File: src/rtl/holoblade_pkg.sv
// Shared board-level definitions: system reset controller FSM encoding.
package holoblade_pkg;

  localparam logic [1:0] ST_WAIT_LOCK = 2'd0;
  localparam logic [1:0] ST_STABILISE = 2'd1;
  localparam logic [1:0] ST_RUN       = 2'd2;
  localparam logic [1:0] ST_FAULT     = 2'd3;

  typedef enum logic [1:0] {
    StWaitLock  = ST_WAIT_LOCK,
    StStabilise = ST_STABILISE,
    StRun       = ST_RUN,
    StFault     = ST_FAULT
  } rst_state_e;

endpackage

File: src/rtl/sync_2ff.sv
// Two-flop synchroniser for asynchronous level inputs, async active-high reset.
module sync_2ff #(
  parameter int unsigned WIDTH = 1
) (
  input  logic             clk_i,
  input  logic             rst_i,
  input  logic [WIDTH-1:0] d_i,
  output logic [WIDTH-1:0] q_o
);

  logic [WIDTH-1:0] meta_q;
  logic [WIDTH-1:0] sync_q;

  // Two register stages to let metastability resolve before use.
  always_ff @(posedge clk_i or posedge rst_i) begin
    if (rst_i) begin
      meta_q <= '0;
      sync_q <= '0;
    end else begin
      meta_q <= d_i;
      sync_q <= meta_q;
    end
  end

  assign q_o = sync_q;

endmodule

File: src/rtl/sysclk_reset_ctrl.sv
// System reset controller: holds the board in reset until PLL lock has been stable,
// re-asserts reset for a fixed hold after lock loss, and drives a debug heartbeat.
module sysclk_reset_ctrl #(
  parameter int unsigned CLK_HZ          = 50250000,
  parameter int unsigned HEARTBEAT_HZ    = 1,
  parameter int unsigned STABLE_CYCLES   = 1024,
  parameter int unsigned RST_HOLD_CYCLES = 16,
  parameter int unsigned LOSS_CNT_W      = 8
) (
  input  logic                  sysclk,
  input  logic                  reset,
  input  logic                  pll_lock,
  output logic                  sys_rst,
  output logic                  ready,
  output logic                  heartbeat,
  output logic [LOSS_CNT_W-1:0] lock_loss_cnt,
  output logic [1:0]            state
);

  import holoblade_pkg::*;

  localparam int unsigned HB_DIV = CLK_HZ / (2 * HEARTBEAT_HZ);
  localparam int unsigned STAB_W = (STABLE_CYCLES > 1) ? $clog2(STABLE_CYCLES) : 1;
  localparam int unsigned HOLD_W = $clog2(RST_HOLD_CYCLES + 1);
  localparam int unsigned HB_W   = (HB_DIV > 1) ? $clog2(HB_DIV) : 1;

  localparam logic [STAB_W-1:0] STAB_LAST = STAB_W'(STABLE_CYCLES - 1);
  localparam logic [HOLD_W-1:0] HOLD_LAST = HOLD_W'(RST_HOLD_CYCLES - 1);
  localparam logic [HB_W-1:0]   HB_LAST   = HB_W'(HB_DIV - 1);

  if (STABLE_CYCLES < 2) begin : g_bad_stable
    $error("STABLE_CYCLES must be >= 2");
  end
  if (RST_HOLD_CYCLES < 1) begin : g_bad_hold
    $error("RST_HOLD_CYCLES must be >= 1");
  end
  if (HB_DIV < 1) begin : g_bad_hb
    $error("HB_DIV must be >= 1");
  end

  logic lock_s;

  rst_state_e            state_q, state_d;
  logic [STAB_W-1:0]     stab_cnt_q, stab_cnt_d;
  logic [HOLD_W-1:0]     hold_cnt_q, hold_cnt_d;
  logic [HB_W-1:0]       hb_cnt_q, hb_cnt_d;
  logic                  hb_q, hb_d;
  logic                  sys_rst_q, sys_rst_d;
  logic                  ready_q;
  logic [LOSS_CNT_W-1:0] loss_q, loss_d;

  sync_2ff #(
    .WIDTH (1)
  ) u_lock_sync (
    .clk_i (sysclk),
    .rst_i (reset),
    .d_i   (pll_lock),
    .q_o   (lock_s)
  );

  // Next-state, counters and registered-output precompute.
  always_comb begin
    state_d    = state_q;
    stab_cnt_d = '0;
    hold_cnt_d = '0;
    loss_d     = loss_q;
    hb_cnt_d   = '0;
    hb_d       = 1'b0;

    unique case (state_q)
      StWaitLock: begin
        if (lock_s) state_d = StStabilise;
      end
      StStabilise: begin
        // Lock dropping takes priority over reaching the stable count.
        if (!lock_s) begin
          state_d = StWaitLock;
        end else if (stab_cnt_q == STAB_LAST) begin
          state_d = StRun;
        end else begin
          stab_cnt_d = stab_cnt_q + STAB_W'(1);
        end
      end
      StRun: begin
        if (!lock_s) begin
          state_d = StFault;
          if (loss_q != '1) loss_d = loss_q + LOSS_CNT_W'(1);
        end
      end
      StFault: begin
        if (hold_cnt_q == HOLD_LAST) begin
          state_d = StWaitLock;
        end else begin
          hold_cnt_d = hold_cnt_q + HOLD_W'(1);
        end
      end
      default: state_d = StWaitLock;
    endcase

    // Divider only runs while staying in RUN; entering or leaving RUN clears it.
    if (state_q == StRun && state_d == StRun) begin
      if (hb_cnt_q == HB_LAST) begin
        hb_cnt_d = '0;
        hb_d     = ~hb_q;
      end else begin
        hb_cnt_d = hb_cnt_q + HB_W'(1);
        hb_d     = hb_q;
      end
    end

    sys_rst_d = (state_d != StRun);
  end

  // State, counters and registered outputs.
  always_ff @(posedge sysclk or posedge reset) begin
    if (reset) begin
      state_q    <= StWaitLock;
      stab_cnt_q <= '0;
      hold_cnt_q <= '0;
      hb_cnt_q   <= '0;
      hb_q       <= 1'b0;
      sys_rst_q  <= 1'b1;
      ready_q    <= 1'b0;
      loss_q     <= '0;
    end else begin
      state_q    <= state_d;
      stab_cnt_q <= stab_cnt_d;
      hold_cnt_q <= hold_cnt_d;
      hb_cnt_q   <= hb_cnt_d;
      hb_q       <= hb_d;
      sys_rst_q  <= sys_rst_d;
      ready_q    <= ~sys_rst_d;
      loss_q     <= loss_d;
    end
  end

  assign sys_rst       = sys_rst_q;
  assign ready         = ready_q;
  assign heartbeat     = hb_q;
  assign lock_loss_cnt = loss_q;
  assign state         = state_q;

endmodule
File: config.mk
export PLATFORM = asap7
export DESIGN_NAME = sysclk_reset_ctrl
export DESIGN_NICKNAME = d
export VERILOG_FILES = /design/src/rtl/holoblade_pkg.sv /design/src/rtl/sync_2ff.sv /design/src/rtl/sysclk_reset_ctrl.sv
export SDC_FILE = /design/constraint.sdc
export NUM_CORES = 1
export LEC_CHECK = 0
export BUFFER_PORTS_ARGS = -buffer_cell BUFx4_ASAP7_75t_R
export CAP_MARGIN = 20
export CORE_AREA = 1 1 8.3 12.1
export CORNER = BC
export CTS_CLUSTER_SIZE = 40
export DETAILED_ROUTE_END_ITERATION = 10
export DIE_AREA = 0 0 9.3 13.1
export GPL_TIMING_DRIVEN = 0
export PLACE_DENSITY = 0.73
export REMOVE_ABC_BUFFERS = 1
export SYNTH_ARGS = -nofsm -noshare
export SYNTH_HDL_FRONTEND = slang
export SYNTH_SLANG_ARGS = --single-unit
File: constraint.sdc
# times in ps, capacitances in fF
create_clock -name sysclk -period 178 [get_ports sysclk]
set_clock_uncertainty 10 [all_clocks]
set_input_delay 35.6 -clock sysclk [delete_from_list [all_inputs] [get_ports sysclk]]
set_output_delay 35.6 -clock sysclk [all_outputs]
set_load 5 [all_outputs]
[After elaboration in Yosys (flattened, before gate mapping)]
Cells that the tools add are included.
Storage, ports and cells
  ROM bits: 0
  latch bits: 0
  memories kept: 0
  RAM bits: 0
  register bits: 55
Operators by class
  bitwise operators: 3
  add/subtract/negate cells: 4
  reductions and logical operators: 3
  order comparisons: 0
  $mul: 0
  div/mod/pow operators: 0
  equal/unequal tests: 10
  muxes and demuxes: 15
  shift-type cells: 0
Operators with widths (number)
  two-way mux 25 bit: 2
  two-way mux 10 bit: 3
  adder 25 x 1 -> 25 bit, second input constant: 1
  == test 25 bit, second input constant: 1
  adder 10 x 1 -> 10 bit, second input constant: 1
  == test 10 bit, second input constant: 1
  two-way mux 2 bit: 5
  two-way mux 5 bit: 2
  adder 8 x 1 -> 8 bit, second input constant: 1
  != test 8 bit, second input constant: 1
  case mux 2 bit (4 select lines): 1
  == test 2 bit, second input constant: 3
  adder 5 x 1 -> 5 bit, second input constant: 1
  == test 5 x 4 -> 1 bit, second input constant: 1
  NOT 1 bit: 3
  AND reduction 3 bit: 1
  == test 2 x 1 -> 1 bit, second input constant: 1
  zero test 2 bit: 1
  two-way mux 1 bit: 2
  != test 2 x 1 -> 1 bit, second input constant: 1
  != test 2 bit, second input constant: 1
  logical AND 1 bit: 1

[Depth between registers and ports, before layout]
Gate-level depths: netlist of run 1.
  word-level depth: 7
  mapped depth: 6
  gate-level depth less buffers: 4

[Cells and area by module]
From an unflattened synthesis of run 1, not the netlist that was laid out.
Second synthesis, totals
  cell total of the unflattened synthesis: 240
  area total of the unflattened synthesis: 38.608 um^2
Modules (own cells, without submodules)
  sysclk_reset_ctrl: area each 37.587 um^2, times used 1, cells an instance 234
  sync_2ff: area each 1.021 um^2, times used 1, cells an instance 6

[Least setup slack after synthesis of run 1]
No wires, ideal clock.
  kind: register to register
  start: reg hb_cnt_q[2]
  end: reg hb_cnt_q[19]
  required time: 152.8 ps
  setup time: 15.2 ps
  cell stages (with the launch flop): 6
  slack: -21.5 ps
  buffers on the path: 1
  period minus slack after synthesis: 199.5 ps
  arrival: 174.3 ps
  path through: DFFASRHQNx1 > OR5x1 > BUFx6f > OR4x2 > OR3x1 > AOI21x1
Between the ends
  word-level cells in the longest chain between the ends: 3
  elaborated cells between the ends (all ways): 4
  classes of those cells: add/sub: 1; eq/ne: 1; mux: 2
RTL lines
  start, declared: RTL line sysclk_reset_ctrl.sv:46  | logic [HB_W-1:0] hb_cnt_q, hb_cnt_d;
  start signal, assigned: RTL line sysclk_reset_ctrl.sv:129  | hb_cnt_q <= hb_cnt_d;
  adder 25 x 1 -> 25 bit or == test 25 bit (tied branches): RTL line sysclk_reset_ctrl.sv:106, sysclk_reset_ctrl.sv:102
  two-way mux 25 bit (*): RTL line sysclk_reset_ctrl.sv:102  | if (hb_cnt_q == HB_LAST) begin
  two-way mux 25 bit (*): RTL line sysclk_reset_ctrl.sv:101  | if (state_q == StRun && state_d == StRun) begin
  net hb_cnt_d[19]: RTL line sysclk_reset_ctrl.sv:46
Mark *: on every way through the listed nets, which the timed path passes. The rest lies on a longest branch.
A chain may end at the register's enable or synchronous reset.

[Worst setup path in the final report of run 1]
  start: reg hb_cnt_q[3]
  end: reg hb_cnt_q[9]
Same word-level chain as after synthesis.

==> metrics.md, run 1 <==
| Metric | Value |
|---|---|
| Synth cell types | `34` |
| Post-detailed-placement half-perimeter wirelength | `518 um` |
| Count of nets after finishing | `403` |
| Flip-flop and latch count after synthesis | `55` |
| Capturing element type of the critical path | `flop` |
| LEAKAGE | `31.9 nW` |
| Proportion of synthesized chip area in sequential cells | `48.9%` |
| Clock sink count | `55` |
| Setup slack after layout | `-20.1 ps` |
| Highest achievable clock rate | `5.05 GHz` |
| # port buffers | `15` |
| Post-DR wirelength/cell | `1.62 um` |
| Placeable core area | `78.1 sq um` |
| Die Span X | `9.30 um` |
| Final total negative setup slack | `-289 ps` |
| Overall Power | `607 uW` |
| DRT Wirelength | `779 um` |
| Starting density of the core | `54.5%` |
| Crit path cell chain | `OR5x2 > BUFx3 > OR2x4 > NAND2x1 > AND3x1` |
| Global-route total usage across every layer | `8.46%` |
| RSZ-0062 raised after global routing | `yes` |
| Number of cell instances on the worst register-to-register path | `5` |
| Number of global-route vias before repair | `2873` |
| Cell depth of the worst hold path | `3` |
| Average cell area after synthesis | `0.158 sq um` |
| Area after DPL | `48.4 sq um` |
| Share of cells above drive strength 1 | `37.7%` |
| Wire length of the first global-routing pass | `1.33 mm` |
| Final weighted congestion in routability-driven placement | `0.527` |
| Slew Limit Headroom | `82.1%` |
| Cell area after layout | `55.6 sq um` |
| Detailed router's first-iteration violation count | `29` |
| Max-cap violation count | `0` |
| Die height | `13.1 um` |
| Clock-pin slew on the worst setup and hold paths | `23 ps` |
| Ratio of routed vias to standard cells | `6.16` |
| Number of nets still failing antenna checks after routing | `0` |
| Overall overflow remaining after global route | `0` |
| Max Buffers Root-to-Sink | `2` |
| Layout Cells excl Fill | `481` |
| Synthesized instance count | `269` |
| Skew-Pair Late Insertion Delay | `45 ps` |
| Die area | `122 sq um` |
| Req. time, crit path | `199 ps` |
| Area added between synthesis and finish | `30.4%` |
| Worst min-delay path class | `input port to flop` |
| Final period utilization | `111%` |
| Largest net degree at the start of global routing | `20` |
| Filler Cells Inserted | `403` |
| Number of max-slew violations in the final report | `0` |
| CP max FO | `7` |
| Initial DRT Pass Iterations | `4` |
| CTS tree | `done` |
| Outcome | `finished, violations left` |
| Number of placement rows | `40` |
| H-tree levels | `2` |
| Pwr Density | `10900 nW/um^2` |
| Yosys warns | `1` |
| Slew @ Worst Pin | `57.1 ps` |
| Num CTS Buffers | `5` |
| Worst setup slack before clock tree synthesis | `-43.2 ps` |
| Clock Root Buffer | `BUFx4_ASAP7_75t_R` |
| Critical Setup Path Class | `flop to flop` |
| Number of design rule violations left after detail routing | `0` |
| Slowest cell on the critical path | `DFFASRHQNx1_ASAP7_75t_R` |
| Post-Synthesis Cell Area | `42.6 sq um` |
| I/O pins | `16` |
| Arrival time of data at the critical path endpoint | `219 ps` |
| Time the worst path needs with I/O delays and setup | `198 ps` |
| Final-report setup violation count | `27` |
| Worst stage delay on the critical path | `52 ps` |
| Number of inserted diodes | `0` |
| VDD IR-drop max | `4.07 mV` |
| Critical Path Start Type | `flop` |
| Failing checks | `setup timing` |
| Count of endpoints failing hold in the final timing report | `0` |
| Vias after detailed routing | `2962` |
| Cell count after placement | `409` |
sequential cells by signal (all words and copies together), names as in the netlist:
| name | count |
|---|---|
| state | 2 |
| hb_cnt_q | 25 |
| hold_cnt_q | 5 |
| sys_rst | 1 |
| stab_cnt_q | 10 |
| lock_loss_cnt | 8 |
| u_lock_sync.q_o | 1 |
| ready | 1 |
| heartbeat | 1 |
| u_lock_sync.meta_q | 1 |
through the flow:
step	util, %	hold slack, ps
after floorplan	-	15.6
after global placement	61.0	21.5
after detailed placement	61.9	22.2
after CTS	69.6	6.11
after global routing	71.1	5.06
final	71.1	6.53
final cells by class:
type / count / area (sq um) / area share, %
flip-flops and latches: 55 / 20.8 / 37.5
multi-input cells: 174 / 19.6 / 35.3
repair buffers: 81 / 8.08 / 14.5
tie cells: 55 / 2.41 / 4.33
well taps: 80 / 2.33 / 4.20
inverters: 28 / 1.30 / 2.33
clock buffers: 7 / 0.919 / 1.65
clock inverters: 1 / 0.0729 / 0.131
cells in the mapped netlist, drive strengths merged:
library cell / count / area (sq um)
OA211: 2 / 0.233
AND3: 24 / 2.10
AND2: 12 / 1.05
DFFASRHQN: 55 / 20.8
AOI211: 3 / 0.525
TIEHI: 1 / 0.0437
NAND2: 10 / 0.875
AO221: 1 / 0.146
XOR2: 8 / 1.28
AO31: 3 / 0.700
NOR3: 5 / 0.802
AND5: 3 / 0.350
OR2: 8 / 0.729
OAI21: 12 / 1.40
AOI21: 5 / 0.583
AO21: 2 / 0.175
OA31: 5 / 1.09
OR4: 15 / 1.56
OR5: 5 / 0.583
BUF: 12 / 1.14
OR3: 21 / 1.88
INV: 28 / 1.22
NOR2: 13 / 1.14
AND4: 5 / 0.510
XNOR2: 8 / 1.30
OA22: 1 / 0.146
OA21: 2 / 0.204
power breakdown:
part	internal (mW)	switching, mW
registers	0.263	0.00250
clock network	0.134	0.148
logic	0.0220	0.0367
cell families after synthesis:
logic type,after synthesis,synth area share (%)
AO/OA/AOI/OAI,36,12.2
XOR/XNOR,16,6.06
buffers and inverters,40,5.54
flip-flops,55,48.9
other,1,0.103
AND/OR/NAND/NOR,121,27.2
metal layers:
metal  vias to the layer above  share of wire [%]  wire (um)  GRT usage, %
M4                          17                4.6         36          1.74
M2                        1699                 33        256          15.9
M1                        1138                  -          -             -
M6                           0                  0          0             0
M3                         108                 60        470          20.8
M5                           0                1.9         15          2.28
M7                           -                  0          0             0
cell usage in the layout, fill, tap and decap left out, types with 3 or more instances in the layout:
cell type	count
OR2x2_ASAP7_75t_R	7
OAI21x1_ASAP7_75t_R	12
OA31x2_ASAP7_75t_R	5
NAND2x1_ASAP7_75t_R	10
DFFASRHQNx1_ASAP7_75t_R	55
AOI211x1_ASAP7_75t_R	3
BUFx4_ASAP7_75t_R	14
BUFx6f_ASAP7_75t_R	7
AND4x1_ASAP7_75t_R	5
AND3x1_ASAP7_75t_R	23
AOI21x1_ASAP7_75t_R	5
OR5x1_ASAP7_75t_R	4
AO31x2_ASAP7_75t_R	3
BUFx3_ASAP7_75t_R	56
BUFx2_ASAP7_75t_R	3
AND2x2_ASAP7_75t_R	12
INVx1_ASAP7_75t_R	24
TIEHIx1_ASAP7_75t_R	55
NOR3x1_ASAP7_75t_R	5
NOR2x1_ASAP7_75t_R	11
OR4x1_ASAP7_75t_R	12
XNOR2x2_ASAP7_75t_R	7
INVx2_ASAP7_75t_R	3
AND5x1_ASAP7_75t_R	3
OR3x1_ASAP7_75t_R	19
XOR2x2_ASAP7_75t_R	8
BUFx4f_ASAP7_75t_R	3
OR4x2_ASAP7_75t_R	3
worst max-delay path, delay by kind of cell, from the launching register on:
family	cells	cell delay, ps
buf+inv	1	21
flops	1	52
simple gates	4	99
final timing paths:
check | startpoint | end | slack [ps]
min in group asynchronous | reset | lock_loss_cnt[3] | 7
worst max-delay path | hb_cnt_q[3] | hb_cnt_q[9] | -20
worst min register to register | u_lock_sync.meta_q | u_lock_sync.q_o | 22
worst max register to register | hb_cnt_q[3] | hb_cnt_q[9] | -20
worst min-delay path | pll_lock | u_lock_sync.meta_q | 7
max in group asynchronous | reset | hb_cnt_q[21] | 80
what timing repair did:
| action | CTS | global route |
|---|---|---|
| gates cloned | 1 | 0 |
| hold buffers | 3 | 0 |
| setup buffers | 50 | 10 |
| endpoints found under the setup margin | 50 | 41 |
| hold endpoints to repair | 6 | 0 |
| resized for setup | 9 | 14 |
| pin swaps | 27 | 16 |
Note: power is estimated with default switching activity, not from simulation.
==> run 2, diff against run 1 <==
==> constraint.sdc (replaced) <==
# times in ps, capacitances in fF
create_clock -name sysclk -period 164 [get_ports sysclk]
set_clock_uncertainty 10 [all_clocks]
set_input_delay 32.8 -clock sysclk [delete_from_list [all_inputs] [get_ports sysclk]]
set_output_delay 32.8 -clock sysclk [all_outputs]
set_load 5 [all_outputs]
==> run 2 against run 1 <==
  * The run still ends with setup timing unresolved
  * Hold slack lost 2.3 ps
  * Routed wire length is 1.0% higher
  * Non-clock buffer count increased by 6
  * Cell count rose by 1.2%
==> metrics.md, run 2 (synthesized netlist as in run 1, its figures left out) <==
| Metric | Value |
|---|---|
| Hold slack final | `4.23 ps (-2.30 ps)` |
| Register bank with the most flops | `hb_cnt_q` |
| Capturing element type of the critical path | `flop` |
| Die Span X | `9.30 um (unchanged)` |
| RSZ-0062 raised after global routing | `yes` |
| Max Buffers Root-to-Sink | `2 (unchanged)` |
| Initial DRT Pass Iterations | `4 (unchanged)` |
| Vias after detailed routing | `2949 (-0.44%)` |
| VDD IR-drop max | `4.27 mV (+4.9%)` |
| Arrival time of data at the critical path endpoint | `218 ps (about the same)` |
| Commonest cells after routing, fill and taps aside | `63 x BUFx3_ASAP7_75t_R, 55 x DFFASRHQNx1_ASAP7_75t_R, 55 x TIEHIx1_ASAP7_75t_R, 22 x AND3x1_ASAP7_75t_R, 21 x INVx1_ASAP7_75t_R` |
| Overall overflow remaining after global route | `0 (unchanged)` |
| Critical Setup Path Class | `flop to flop` |
| Number of placement rows | `40 (unchanged)` |
| Max-cap violation count | `0 (unchanged)` |
| Clock-pin slew on the worst setup and hold paths | `22 ps (about the same)` |
| Most common cell after layout, fill and taps aside | `BUFx3_ASAP7_75t_R` |
| Placeable core area | `78.1 sq um (unchanged)` |
| Final weighted congestion in routability-driven placement | `0.527 (unchanged)` |
| Critical Path Start Type | `flop` |
| DRT Wirelength | `787 um (+1.0%)` |
| Die height | `13.1 um (unchanged)` |
| CP max FO | `7 (unchanged)` |
| Count of nets after finishing | `409 (+1.5%)` |
| Multi-input gate area | `19.8 sq um (+0.89%)` |
| Area added between synthesis and finish | `32.7%` |
| H-tree levels | `2 (unchanged)` |
| Global-route total usage across every layer | `8.63% (+0.17 points)` |
| Setup slack after layout | `-33.0 ps (-12.9 ps)` |
| Filler Cells Inserted | `387 (-4.0%)` |
| Outcome | `finished, violations left` |
| Slew Limit Headroom | `82.2% (about the same)` |
| Req. time, crit path | `185 ps (-14 ps)` |
| Failing checks | `setup timing` |
| Share of cells above drive strength 1 | `39.8% (+2.1 points)` |
| Number of design rule violations left after detail routing | `0 (unchanged)` |
| Clock Root Buffer | `BUFx4_ASAP7_75t_R` |
| Number of inserted diodes | `0 (unchanged)` |
| Num CTS Buffers | `5 (unchanged)` |
| Largest net degree at the start of global routing | `20 (unchanged)` |
| Highest achievable clock rate | `5.08 GHz (+0.57%)` |
| Ratio of routed vias to standard cells | `6.06 (-1.7%)` |
| LEAKAGE | `33.3 nW (+4.5%)` |
| Max reg flops | `25 (unchanged)` |
| Worst min-delay path class | `input port to flop` |
| Count of endpoints failing hold in the final timing report | `0 (unchanged)` |
| Overall Power | `663 uW (+9.3%)` |
| Post-detailed-placement half-perimeter wirelength | `518 um (unchanged)` |
| Starting density of the core | `54.5% (unchanged)` |
| Pwr Density | `11700 nW/um^2 (+7.4%)` |
| Clock sink count | `55 (unchanged)` |
| Detailed router's first-iteration violation count | `51 (+76%)` |
| I/O pins | `16 (unchanged)` |
| Die area | `122 sq um (unchanged)` |
| Time the worst path needs with I/O delays and setup | `197 ps (-1.12 ps)` |
| # port buffers | `15 (unchanged)` |
| CTS tree | `done` |
| Number of global-route vias before repair | `2903 (+1.0%)` |
| Final-report setup violation count | `42 (+56%)` |
| Setup slack on the worst flop-to-flop path | `-33 ps (-13 ps)` |
| Post-DR wirelength/cell | `1.62 um (-0.22%)` |
| Skew-Pair Late Insertion Delay | `44 ps (about the same)` |
| FF+latch area | `20.8 sq um (unchanged)` |
| Slew @ Worst Pin | `57.0 ps (-0.0795 ps)` |
| Final period utilization | `120% (+8.8 points)` |
| Wire length of the first global-routing pass | `1.36 mm (+2.1%)` |
| Number of nets still failing antenna checks after routing | `0 (unchanged)` |
| Number of max-slew violations in the final report | `0 (unchanged)` |
==> run 2: cell types whose count changed in the layout (fill, tap and decap cells not counted), sizes merged <==
cell and delta:
BUF +6
==> run 2: per-stage QoR <==
step	std cells	cell area [sq um]	worst slack [ps]	util, %	TNS, ps
finish	487	56.6	-33.0	72.4	-758
global route	487	56.6	-36.9	72.4	-914
CTS	477	55.4	-31.2	70.8	-713
detailed placement	409	48.4	-57.2	61.9	-1389
global placement	406	47.7	-76.2	61.0	-2354
floorplan	311	43.8	-44.1	-	-1091
==> run 2: worst max-delay path, cell delays in order (launching register included) <==
cell and delay [ps]:
DFFASRHQNx1_ASAP7_75t_R 52, OR5x2_ASAP7_75t_R 48, BUFx3_ASAP7_75t_R 21, OR2x4_ASAP7_75t_R 24, NAND2x1_ASAP7_75t_R 8, AND3x1_ASAP7_75t_R 19
==> run 2: metal layers <==
layer	global-route usage (%)	up-vias	routed length (um)
M6	0	0	0
M3	21.0	131	471
M7	0	-	0
M2	16.6	1649	260
M4	1.70	19	39
M5	2.32	0	16
M1	-	1150	-
==> run 2: final timing paths <==
kind,endpoint,from,depth (start not counted)
max,hb_cnt_q[9],hb_cnt_q[3],5
min,u_lock_sync.meta_q,pll_lock,3
max reg2reg,hb_cnt_q[9],hb_cnt_q[3],5
min reg2reg,u_lock_sync.q_o,u_lock_sync.meta_q,1
max in group asynchronous,hb_cnt_q[18],reset,5
min in group asynchronous,lock_loss_cnt[3],reset,3
==> run 2: report_power, final <==
part / internal [mW] / total, mW / switching [mW]
clock: 0.146 / 0.306 / 0.161
combinational: 0.0276 / 0.0686 / 0.0409
sequential: 0.286 / 0.288 / 0.00278
total: 0.459 / 0.663 / 0.204
==> run 2: cell type report <==
cell class                 count  share of cell area [%]
clock buffer                   7                    1.62
clock inverter                 1                   0.129
inverter                      28                    2.37
multi-input combinational    174                    35.0
sequential                    55                    36.9
tap                           80                    4.12
tie                           55                    4.25
timing repair buffer          87                    15.6
==> run 2: repair_timing <==
item                                    CTS  global route
cloned                                    1             0
setup buffers                            56            10
pin swaps                                34            17
resized for setup                        33             6
hold buffers                              3             0
endpoints found under the setup margin   59            53
hold endpoints to repair                  6             0
==> run 3, diff against run 2 <==
--- a/config.mk
+++ b/config.mk
@@ -7,13 +7,12 @@
 export LEC_CHECK = 0
 export BUFFER_PORTS_ARGS = -buffer_cell BUFx4_ASAP7_75t_R
 export CAP_MARGIN = 20
-export CORE_AREA = 1 1 8.3 12.1
+export CORE_AREA = 1 1 8 11.7
 export CORNER = BC
-export CTS_CLUSTER_SIZE = 40
 export DETAILED_ROUTE_END_ITERATION = 10
-export DIE_AREA = 0 0 9.3 13.1
+export DIE_AREA = 0 0 9 12.7
 export GPL_TIMING_DRIVEN = 0
-export PLACE_DENSITY = 0.73
+export PLACE_DENSITY = 0.76
 export REMOVE_ABC_BUFFERS = 1
 export SYNTH_ARGS = -nofsm -noshare
 export SYNTH_HDL_FRONTEND = slang
==> constraint.sdc (replaced) <==
# times in ps, capacitances in fF
create_clock -name sysclk -period 220 [get_ports sysclk]
set_clock_uncertainty 10 [all_clocks]
set_input_delay 44 -clock sysclk [delete_from_list [all_inputs] [get_ports sysclk]]
set_output_delay 44 -clock sysclk [all_outputs]
set_load 5 [all_outputs]
==> run 3 against run 2 <==
  * The flow now finishes without violations
  * Cell count fell by 13%
  * Clock power fell by 52%
  * Fmax fell by 8.3%
  * Cell area fell by 12%
  * Die area fell by 6.2%
  * Power fell by 39%
  * Highest routed layer unchanged
==> metrics.md, run 3 (synthesized netlist as in run 1, its figures left out) <==
| Metric | Value |
|---|---|
| Slew @ Worst Pin | `104 ps (+46.8 ps)` |
| Filler Cells Inserted | `408 (+5.4%)` |
| Cell count after placement | `406 (-0.73%)` |
| Global-route total usage across every layer | `7.92% (-0.71 points)` |
| Number of max-slew violations in the final report | `0 (unchanged)` |
| Number of inserted diodes | `0 (unchanged)` |
| Detailed router's first-iteration violation count | `30 (-41%)` |
| Critical Setup Path Class | `flop to flop` |
| I/O pins | `16 (unchanged)` |
| Reg-to-reg critical path startpoint | `hb_cnt_q[4]` |
| Multi-input gate area | `19.4 sq um (-2.1%)` |
| Register bank with the most flops | `hb_cnt_q` |
| Largest net degree at the start of global routing | `24 (+20%)` |
| H-tree levels | `2 (unchanged)` |
| Count of nets after finishing | `350 (-14%)` |
| Setup slack on the worst flop-to-flop path | `5 ps (+38 ps)` |
| Layout Cells excl Fill | `424 (-13%)` |
| Number of global-route vias before repair | `2544 (-12%)` |
| FF+latch area | `20.8 sq um (unchanged)` |
| CTS tree | `done` |
| Initial DRT Pass Iterations | `4 (unchanged)` |
| Count of endpoints failing hold in the final timing report | `0 (unchanged)` |
| Endpoint of the worst-slack reg-to-reg timing path | `hb_cnt_q[21]` |
| Post-DR wirelength/cell | `1.67 um (+3.2%)` |
| Global routing's busiest layer | `M3` |
| Area added between synthesis and finish | `16.6%` |
| Overall Power | `402 uW (-39%)` |
| Clock-pin slew on the worst setup and hold paths | `33 ps (+10 ps)` |
| Critical Path Start Type | `flop` |
| Capturing element type of the critical path | `flop` |
| Max Buffers Root-to-Sink | `2 (unchanged)` |
| Wire length of the first global-routing pass | `1.16 mm (-14%)` |
| DRT Wirelength | `707 um (-10%)` |
| # port buffers | `15 (unchanged)` |
| LEAKAGE | `22.6 nW (-32%)` |
| Placeable core area | `73.4 sq um (-6.1%)` |
| Req. time, crit path | `239 ps (+53 ps)` |
| Number of cell instances on the worst register-to-register path | `4 (-1)` |
| Final period utilization | `97.6% (-23 points)` |
| Die area | `114 sq um (-6.2%)` |
| CP max FO | `9 (+2)` |
| Slew Limit Headroom | `67.6% (-15 points)` |
| Die height | `12.7 um (-3.1%)` |
| M2 Resource Use GR | `15.0% (-1.6 points)` |
| Worst Hold Endpoint | `u_lock_sync.meta_q` |
| Number of nets still failing antenna checks after routing | `0 (unchanged)` |
| Outcome | `completed` |
| Clock sink count | `55 (unchanged)` |
| Clock Root Buffer | `BUFx2_ASAP7_75t_R` |
| Origin of the worst min-delay path | `pll_lock` |
| M4 routing resource usage after global routing | `1.77% (+0.070 points)` |
| Final-report setup violation count | `0 (-100%)` |
| Skew-Pair Late Insertion Delay | `43 ps (-2 ps)` |
| Worst min-delay path class | `input port to flop` |
| Cell depth of the worst hold path | `2 (-1)` |
| Final weighted congestion in routability-driven placement | `0.545 (+3.5%)` |
| RSZ-0062 raised after global routing | `no` |
| Num CTS Buffers | `5 (unchanged)` |
| Die Span X | `9 um (-3.2%)` |
| Starting density of the core | `58.1% (+3.6 points)` |
| Max-cap violation count | `0 (unchanged)` |
| Post-detailed-placement half-perimeter wirelength | `521 um (+0.56%)` |
| Pwr Density | `8090 nW/um^2 (-31%)` |
| Max reg flops | `25 (unchanged)` |
| Time the worst path needs with I/O delays and setup | `215 ps (+17.8 ps)` |
| Overall overflow remaining after global route | `0 (unchanged)` |
| Number of design rule violations left after detail routing | `0 (unchanged)` |
| Highest achievable clock rate | `4.66 GHz (-8.3%)` |
| Commonest cells after routing, fill and taps aside | `55 x DFFASRHQNx1_ASAP7_75t_R, 55 x TIEHIx1_ASAP7_75t_R, 28 x INVx1_ASAP7_75t_R, 24 x AND3x1_ASAP7_75t_R, 19 x OR3x1_ASAP7_75t_R` |
| Vias after detailed routing | `2672 (-9.4%)` |
| Ratio of routed vias to standard cells | `6.30 (+4.1%)` |
| M3 track utilization from global routing | `19.1% (-1.9 points)` |
| VDD IR-drop max | `3.88 mV (-9.2%)` |
| Arrival time of data at the critical path endpoint | `233 ps (+15 ps)` |
| Number of placement rows | `39 (-2.5%)` |
| Share of cells above drive strength 1 | `25.4% (-14 points)` |
==> run 3: worst max-delay path, stage by stage, from the launching register on <==
cell	delay (ps)
DFFASRHQNx1_ASAP7_75t_R	58
OR5x2_ASAP7_75t_R	55
OR4x2_ASAP7_75t_R	42
OR3x1_ASAP7_75t_R	24
AOI21x1_ASAP7_75t_R	10
==> run 3: how the worst max path moves through the flow <==
stage	slack (ps)	start	to	depth (start not counted)
after floorplan	12	hb_cnt_q[0]	hb_cnt_q[19]	4
after global placement	-27	reset	sys_rst	2
after detailed placement	-1	hb_cnt_q[0]	hb_cnt_q[21]	4
after CTS	0.9	hb_cnt_q[1]	hb_cnt_q[21]	4
after global routing	0.2	hb_cnt_q[4]	hb_cnt_q[21]	4
final	5	hb_cnt_q[4]	hb_cnt_q[21]	4
==> run 3: power breakdown <==
part	internal, mW	switching, mW	leakage (nW)
logic	0.0118	0.0249	16.8
clock network	0.0370	0.110	0.261
registers	0.213	0.00517	5.55
total	0.262	0.140	22.6
==> run 3: timing repair <==
item                       4_1_cts  5_1_grt
hold buffers                     1        0
setup buffers                    2        9
setup endpoints to repair        8        6
hold endpoints to repair         1        0
cloned                           0        0
gates resized for setup          1        1
==> run 3: through the flow <==
stage	util, %	area [sq um]	TNS (ps)	setup WS, ps	hold WS, ps
final	67.7	49.7	0	5.21	3.59
after global routing	67.7	49.7	0	0.196	0.997
after CTS	66.6	48.9	0	0.876	2.94
after detailed placement	65.7	48.2	-1.19	-1.08	22.2
after global placement	65.0	47.6	-27.4	-27.3	22.0
after floorplan	-	43.8	0	11.9	20.8
==> run 3: cell type report <==
cell class | count | area share, %
Sequential cell | 55 | 42.0
Multi-Input combinational cell | 173 | 39.0
Timing Repair Buffer | 29 | 6.22
Tie cell | 55 | 4.84
Tap cell | 78 | 4.58
Inverter | 28 | 2.47
Clock buffer | 6 | 0.881
==> run 3: metal layers <==
metal	up-vias	part of all wire, %	wire (um)
M1	1029	-	-
M2	1518	33	231
M3	102	60	427
M4	23	4.8	34
M5	0	2.0	14
M6	0	0	0
M7	-	0	0
